<file path="config.mk">
export PLATFORM = asap7
export DESIGN_NAME = meta_intf_rr_dispatcher
export DESIGN_NICKNAME = d
export VERILOG_FILES = /design/src/rtl/meta_intf_rr_dispatcher.sv
export SDC_FILE = /design/constraint.sdc
export NUM_CORES = 1
export LEC_CHECK = 0
export BUFFER_PORTS_ARGS = -buffer_cell BUFx4_ASAP7_75t_R
export CAP_MARGIN = 25
export CORE_UTILIZATION = 59
export CORNER = TC
export DETAILED_ROUTE_END_ITERATION = 12
export PLACE_DENSITY = 0.94
export SYNTH_ARGS = -nofsm -noshare
export SYNTH_HDL_FRONTEND = slang
export SYNTH_SLANG_ARGS = --single-unit
</file>
<file path="constraint.sdc">
# times in ps, capacitances in fF
create_clock -name clk -period 980 [get_ports clk]
set_clock_uncertainty 15 [all_clocks]
set_input_delay 49 -clock clk [delete_from_list [all_inputs] [get_ports clk]]
set_output_delay 49 -clock clk [all_outputs]
set_load 1 [all_outputs]
</file>
<file path="src/rtl/meta_intf_rr_dispatcher.sv">
// -----------------------------------------------------------------------------
// meta_intf_rr_dispatcher
//   Round-robin fan-out of one valid/ready/data stream onto N_INTERFACES
//   output streams. Each item goes to exactly one output, and each output
//   keeps the order in which it was fed. One input buffer feeds one output
//   register per port.
//
// Configuration macro:
//   META_INTF_RR_DISPATCH_STRICT_EN
//     defined   : strict round-robin. Item k always goes to output k mod N,
//                 and a stalled output blocks the input.
//     undefined : work-conserving. If the pointed-at output is busy, the
//                 item goes to the next free output after the pointer.
//
// Parameters:
//   N_INTERFACES  number of output streams (>= 1)
//   STYPE         payload type of input and outputs
//
// Ports:
//   clk             clock, rising edge
//   rst_n           synchronous active-low reset, resynchronised by one flop
//   intf_in_valid   input stream valid
//   intf_in_ready   input stream ready (combinational)
//   intf_in_data    input stream payload
//   intf_out_valid  per-output valid (registered)
//   intf_out_ready  per-output ready
//   intf_out_data   per-output payload (registered)
// -----------------------------------------------------------------------------
`ifndef N_STRM_AXI
`define N_STRM_AXI 4
`endif

module meta_intf_rr_dispatcher #(
    parameter int unsigned N_INTERFACES = `N_STRM_AXI,
    parameter type         STYPE        = logic [63:0]
) (
    input  logic                    clk,
    input  logic                    rst_n,
    input  logic                    intf_in_valid,
    output logic                    intf_in_ready,
    input  STYPE                    intf_in_data,
    output logic [N_INTERFACES-1:0] intf_out_valid,
    input  logic [N_INTERFACES-1:0] intf_out_ready,
    output STYPE                    intf_out_data [N_INTERFACES]
);

    localparam int unsigned N_BITS = (N_INTERFACES > 1) ? $clog2(N_INTERFACES) : 1;
    localparam logic [N_BITS-1:0] LAST_IDX = N_BITS'(N_INTERFACES - 1);

    // Reset resync stage
    logic rst_sync_q;

    always_ff @(posedge clk) begin
        rst_sync_q <= rst_n;
    end

    logic                    in_valid_q, in_valid_d;
    STYPE                    in_buf_q, in_buf_d;
    logic [N_INTERFACES-1:0] out_valid_q, out_valid_d;
    STYPE                    out_data_q [N_INTERFACES];
    STYPE                    out_data_d [N_INTERFACES];
    logic [N_BITS-1:0]       rr_next_q, rr_next_d;

    logic [N_INTERFACES-1:0] free_c;
    logic                    tgt_found_c;
    logic [N_BITS-1:0]       tgt_idx_c;
    logic                    dispatch_c;

    // A slot draining this cycle can take a new item with no bubble
    assign free_c = ~out_valid_q | intf_out_ready;

    // Target selection starting at the round-robin pointer
`ifdef META_INTF_RR_DISPATCH_STRICT_EN
    always_comb begin
        tgt_found_c = free_c[rr_next_q];
        tgt_idx_c   = rr_next_q;
    end
`else
    always_comb begin
        int unsigned scan_idx;
        tgt_found_c = 1'b0;
        tgt_idx_c   = '0;
        scan_idx    = 0;
        for (int unsigned off = 0; off < N_INTERFACES; off++) begin
            // Explicit wrap so non-power-of-two N scans correctly
            scan_idx = 32'(rr_next_q) + off;
            if (scan_idx >= N_INTERFACES) begin
                scan_idx = scan_idx - N_INTERFACES;
            end
            if (!tgt_found_c && free_c[scan_idx]) begin
                tgt_found_c = 1'b1;
                tgt_idx_c   = N_BITS'(scan_idx);
            end
        end
    end
`endif

    assign dispatch_c = in_valid_q & tgt_found_c;

    // Ready is held low while the reset stage is active so no handshake completes
    assign intf_in_ready = rst_sync_q & (~in_valid_q | dispatch_c);

    // Next-state logic for buffer, output slots and pointer
    always_comb begin
        in_valid_d  = in_valid_q;
        in_buf_d    = in_buf_q;
        out_valid_d = out_valid_q;
        out_data_d  = out_data_q;
        rr_next_d   = rr_next_q;

        for (int unsigned i = 0; i < N_INTERFACES; i++) begin
            if (intf_out_ready[i]) begin
                out_valid_d[i] = 1'b0;
            end
        end

        if (dispatch_c) begin
            out_valid_d[tgt_idx_c] = 1'b1;
            out_data_d[tgt_idx_c]  = in_buf_q;
            rr_next_d = (tgt_idx_c == LAST_IDX) ? '0 : tgt_idx_c + N_BITS'(1);
        end

        if (intf_in_ready) begin
            in_valid_d = intf_in_valid;
            if (intf_in_valid) begin
                in_buf_d = intf_in_data;
            end
        end
    end

    // Control state: valid bits and pointer
    always_ff @(posedge clk) begin
        if (!rst_sync_q) begin
            in_valid_q  <= 1'b0;
            out_valid_q <= '0;
            rr_next_q   <= '0;
        end else begin
            in_valid_q  <= in_valid_d;
            out_valid_q <= out_valid_d;
            rr_next_q   <= rr_next_d;
        end
    end

    // Payload registers carry no reset
    always_ff @(posedge clk) begin
        in_buf_q   <= in_buf_d;
        out_data_q <= out_data_d;
    end

    assign intf_out_valid = out_valid_q;
    assign intf_out_data  = out_data_q;

endmodule

</file>
==> results.toml, run 1 <==
[sta]
period_share_pct = 62.6
rsz0062_at_grt = "no"
fmaxAchievable_mhz = 1630
fin_tns_setup_ps = 0
finalSetupViolations = 0
hold_viol = 0
worst-slew-pin-transition_ps = 296
relSlewSlack_pct = 7.57
slew_violations = 0
min_period_ps = 613

[floorplanning]
die_h_um = 19.8
ioPinCount = 332
initial_utilization_pct = 60.0
core_area_um2 = 312
die_x_um = 19.8
rows = 65
dieArea_um2 = 392

[cts]
cts_buffer_depth = 3
clk_latency_ps = 96
clk_root_buffer_cell = "BUFx4"
cts_setup_buffers = 0
clkSinkCount = 328
cts_tree = "done"
cts_resized = 0
numCtsBuffers = 38
htreeDepth = 2
clkTransAtPathRegs_ps = 16
cts_hold_buf = 163

[synthesis]
syn-cell-area_um2 = 187
postSynthAreaPerCell_um2 = 0.136
synth_nets = 1451
syn_inst = 1380
synth-seq-area-share_pct = 51.1
yosysTopAreaCell = "DFFHQNx1"
yosys-top-cells-area = "DFFHQNx1, AOI21x1, AND3x1"
yosys.area.top_type_share_pct = 51.1
ys_warn_count = 1
ys_ff_latch = 328
synth_cell_type_count = 27

[worst_setup_path]
arrival_ps = 681
start_kind = "flop"
cp_max_fo = 59
end_kind = "flop"
critPathKind = "flop to flop"
worst_ep_required_time_ps = 1048

[drt]
via_per_inst = 7.12
drc = 0
wl_per_cell_um = 2.38
drtIter0Drc = 369
drtAntennaViolNets = 0
first_pass_iters = 4
vias = 14300
routed_wl_mm = 4.77

[pwr]
powerDensity_nw_per_um2 = 5770
totalPowerFinal_mw = 1.37
vdd_drop_max_mv = 1.68
p_leak_nw = 214

[global_routing]
use_m2_pct = 30.5
grtUsageTotal_pct = 14.2
grt_first_pass_wirelength_mm = 7.19
global_route.usage.m4_pct = 4.62
grt_pass1_vias = 13600
grt-ovfl-total = 0
use_m3_pct = 30.4
grt_max_degree = 132
grt_busiest_layer = "M2"

[outcome]
status = "completed"

[cells_and_area]
area_delta_synth_final_pct = 26.8
diodes = 0
layout_commonest_cell = "BUFx4"
layout_common_cells = "BUFx4, DFFHQNx1, AOI21x1"
layout-drive-gt1-share_pct = 32.5
nNetsFinal = 1921

[placed_design]
routabilityCongestion = 0.568
hpwl_mm = 2.91
io_buffer_count = 331

[worst_hold_path]
min_path_type = "primary input to flop"

[job]
maxCapViolCount = 0
-- final timing paths --
path                          start  slack (ps)  cells past startpoint                end
hold reg to reg   intf_out_data[40]          38                      1  intf_out_data[40]
hold / removal     intf_in_data[23]           4                      4       in_buf_q[23]
setup reg to reg  intf_out_valid[3]         367                      7  intf_out_data[15]
setup / recovery  intf_out_valid[3]         367                      7  intf_out_data[15]
-- layout make-up --
class                           count  area [um^2]
Timing Repair Buffer              531         48.6
Tap cell                          130         3.79
Inverter                          262         11.5
Multi-Input combinational cell    689         68.9
Fill cell                        1162         74.5
Clock buffer                       61         8.53
Sequential cell                   328         95.6
Clock inverter                      1        0.350
-- registers in the layout, indices dropped and copies added (netlist names) --
signal          flops
rst_sync_q          1
intf_out_data     256
in_valid_q          1
rr_next_q           2
in_buf_q           64
intf_out_valid      4
-- logic make-up (layout without fill, tap and decap cells) --
family / after synthesis / in the layout / synth area share [%]
compound gates: 342 / 342 / 20.3
xor+xnor: 2 / 2 / 0.179
buf+inv: 363 / 855 / 12.1
flops: 328 / 328 / 51.1
simple gates: 345 / 345 / 16.4
-- worst max-delay path, stage by stage, from the launching register on --
cell and delay, ps:
DFFHQNx1 75, OR2x6 41, OR3x1 30, AO21x1 27, OA211x2 104, NAND2x2 142
BUFx3 91, AOI21x1 22
-- synthesized netlist by cell type, drive strengths merged --
cell    instances
AOI21         263
NOR3            2
INV           262
AND3          257
OA21            2
OR2             4
AO221           1
DFFHQN        328
OR4             2
NAND2           5
AO21           70
OA211           1
AND2            4
AOI211          1
XNOR2           2
BUF           101
OAI21           4
OR3             2
NOR2           69
-- report_power, final --
group | switching (mW) | total [mW] | leakage [nW] | internal, mW
Clock | 0.136 | 0.295 | 11.1 | 0.159
Sequential | 0.100 | 0.688 | 74.3 | 0.588
Combinational | 0.154 | 0.386 | 128 | 0.232
-- metrics by stage --
step | setup WS, ps | hold WS, ps | instance area (um^2) | std cells | util, %
after floorplan | 652 | 23.4 | 187 | 1380 | -
after global placement | 414 | 37.6 | 215 | 1751 | 68.8
after detailed placement | 407 | 38.1 | 215 | 1751 | 68.8
after CTS | 401 | 0.0819 | 235 | 1976 | 75.5
after global routing | 358 | 0.0806 | 237 | 2002 | 76.1
final | 367 | 3.61 | 237 | 2002 | 76.1
-- routing by layer --
| metal | part of all wire, % | routed length (um) | vias up |
|---|---|---|---|
| M3 | 51 | 2420 | 1201 |
| M1 | - | - | 5347 |
| M6 | 0 | 0 | 0 |
| M4 | 14 | 645 | 246 |
| M7 | 0 | 0 | - |
| M5 | 4.6 | 221 | 0 |
| M2 | 31 | 1490 | 7457 |
No activity file was read; power rests on OpenSTA's default activity.
==> run 2: changes to the inputs <==
--- a/config.mk
+++ b/config.mk
@@ -7,10 +7,10 @@
 export LEC_CHECK = 0
 export BUFFER_PORTS_ARGS = -buffer_cell BUFx4_ASAP7_75t_R
 export CAP_MARGIN = 25
-export CORE_UTILIZATION = 59
+export CORE_UTILIZATION = 50
 export CORNER = TC
 export DETAILED_ROUTE_END_ITERATION = 12
-export PLACE_DENSITY = 0.94
+export PLACE_DENSITY = 0.85
 export SYNTH_ARGS = -nofsm -noshare
 export SYNTH_HDL_FRONTEND = slang
 export SYNTH_SLANG_ARGS = --single-unit
==> constraint.sdc (replaced) <==
# times in ps, capacitances in fF
create_clock -name clk -period 530 [get_ports clk]
set_clock_uncertainty 15 [all_clocks]
set_input_delay 26.5 -clock clk [delete_from_list [all_inputs] [get_ports clk]]
set_output_delay 26.5 -clock clk [all_outputs]
set_load 1 [all_outputs]
==> results.toml, run 2 (same netlist as run 1, synthesis figures left out) <==
[global_routing]
grt_max_degree = 81
grt_first_pass_wirelength_mm = 7.36
grt-ovfl-total = 0
grtUsageTotal_pct = 12.4
grt_pass1_vias = 14100

[cells_and_area]
nNetsFinal = 2015
diodes = 0
layout_common_cells = "BUFx4, DFFHQNx1, BUFx2"
layout_commonest_cell = "BUFx4"
final_cells = 2105
layout-drive-gt1-share_pct = 35.7
largest_reg_flops = 256
area_delta_synth_final_pct = 30.7

[pwr]
power.switching_mw = 0.712
seqPwrFrac_pct = 50.1
p_leak_nw = 222
p_int_mw = 1.82
clockPowerShare_pct = 21.3
combPwrFrac_pct = 28.6
powerDensity_nw_per_um2 = 10400
vdd_drop_max_mv = 3.09
sw_frac_of_total_pct = 28.1

[worst_setup_path]
worst_ep_required_time_ps = 598
critPathKind = "flop to flop"
arrival_ps = 503
start_kind = "flop"
cp_max_fo = 65
end_kind = "flop"

[job]
maxCapViolCount = 0

[sta]
fin_tns_setup_ps = 0
rsz0062_at_grt = "no"
finalSetupViolations = 0
fmaxAchievable_mhz = 2300
min_period_ps = 434
relSlewSlack_pct = 21.7
period_share_pct = 82.0
hold_viol = 0
worst-slew-pin-transition_ps = 251
slew_violations = 0

[cts]
numCtsBuffers = 38
cts_setup_buffers = 0
clk_root_buffer_cell = "BUFx4"
cts_buffer_depth = 3
clkTransAtPathRegs_ps = 15
htreeDepth = 2
cts_tree = "done"
clk_latency_ps = 95
clkSinkCount = 328

[drt]
routed_wl_mm = 4.76
wl_per_cell_um = 2.26
drtIter0Drc = 237
drtAntennaViolNets = 0
vias = 14300
first_pass_iters = 4
drc = 0
via_per_inst = 6.81

[floorplanning]
dieArea_um2 = 456
ioPinCount = 332
initial_utilization_pct = 50.6
die_x_um = 21.3
die_h_um = 21.3
rows = 71
core_area_um2 = 370

[worst_hold_path]
min_path_type = "primary input to flop"

[placed_design]
place_inst = 1770
hpwl_mm = 2.99
io_buffer_count = 331
routabilityCongestion = 0.570

[outcome]
status = "completed"
==> run 2: cell count changes in the layout (fill, tap and decap cells not counted), sizes merged <==
cell     previous run  this run
CKINVDC             1         0
BUF               592       684
==> run 2: routing by layer <==
layer / routed length (um) / GRT usage [%] / up-vias / share of wire [%]
M7: 0 / 0 / - / 0
M4: 516 / 3.69 / 260 / 11
M5: 204 / 3.15 / 0 / 4.3
M3: 2390 / 26.6 / 991 / 50
M6: 0 / 0 / 0 / 0
M1: - / - / 5531 / -
M2: 1650 / 26.8 / 7562 / 35
==> run 2: through the flow <==
stage | utilization (%) | hold slack, ps | worst slack, ps | power (mW) | cell area (um^2)
after global placement | 58.4 | 24.8 | 127 | 1.96 | 216
after CTS | 66.2 | 0.598 | 110 | 2.53 | 245
after floorplan | - | 0.894 | 202 | 1.58 | 187
after detailed placement | 58.4 | 24.8 | 117 | 1.97 | 216
after global routing | 66.2 | 2.20 | 92.8 | 2.61 | 245
final | 66.2 | 4.65 | 95.6 | 2.54 | 245
==> run 2: repair_timing <==
action | in CTS | in global routing
hold endpoints to repair | 71 | 0
resized for setup | 0 | 0
hold buffers | 276 | 0
==> run 2: cell type report <==
cell class                      instances  area (um^2)
Tap cell                              142         4.14
Timing Repair Buffer                  625         55.9
Sequential cell                       328         95.6
Multi-Input combinational cell        689         68.9
Inverter                              262         11.5
Fill cell                            1509          125
Clock buffer                           59         8.51
==> run 2: path summary, 6_finish.rpt <==
check / startpoint / end / slack (ps) / cells past startpoint
max: rr_next_q[0] / intf_out_data[9] / 96 / 7
min: intf_out_ready[1] / rr_next_q[1] / 5 / 6
max reg2reg: rr_next_q[0] / intf_out_data[9] / 96 / 7
min reg2reg: intf_out_data[59] / intf_out_data[59] / 38 / 1
==> run 2: worst max-delay path: stages, from the launching register on <==
cell and delay, ps:
DFFHQNx1 92, XNOR2x1 39, AO221x1 34, AOI21x1 14, BUFx3 71, NAND2x2 36
BUFx6f 63, AOI21x1 22
==> run 2: power by group through the flow <==
stage	Clock, mW	Combinational, mW	Sequential, mW
after floorplan	0	0.316	1.26
after global placement	0	0.672	1.29
after detailed placement	0	0.679	1.29
after CTS	0.539	0.726	1.27
after global routing	0.564	0.762	1.28
final	0.540	0.726	1.27
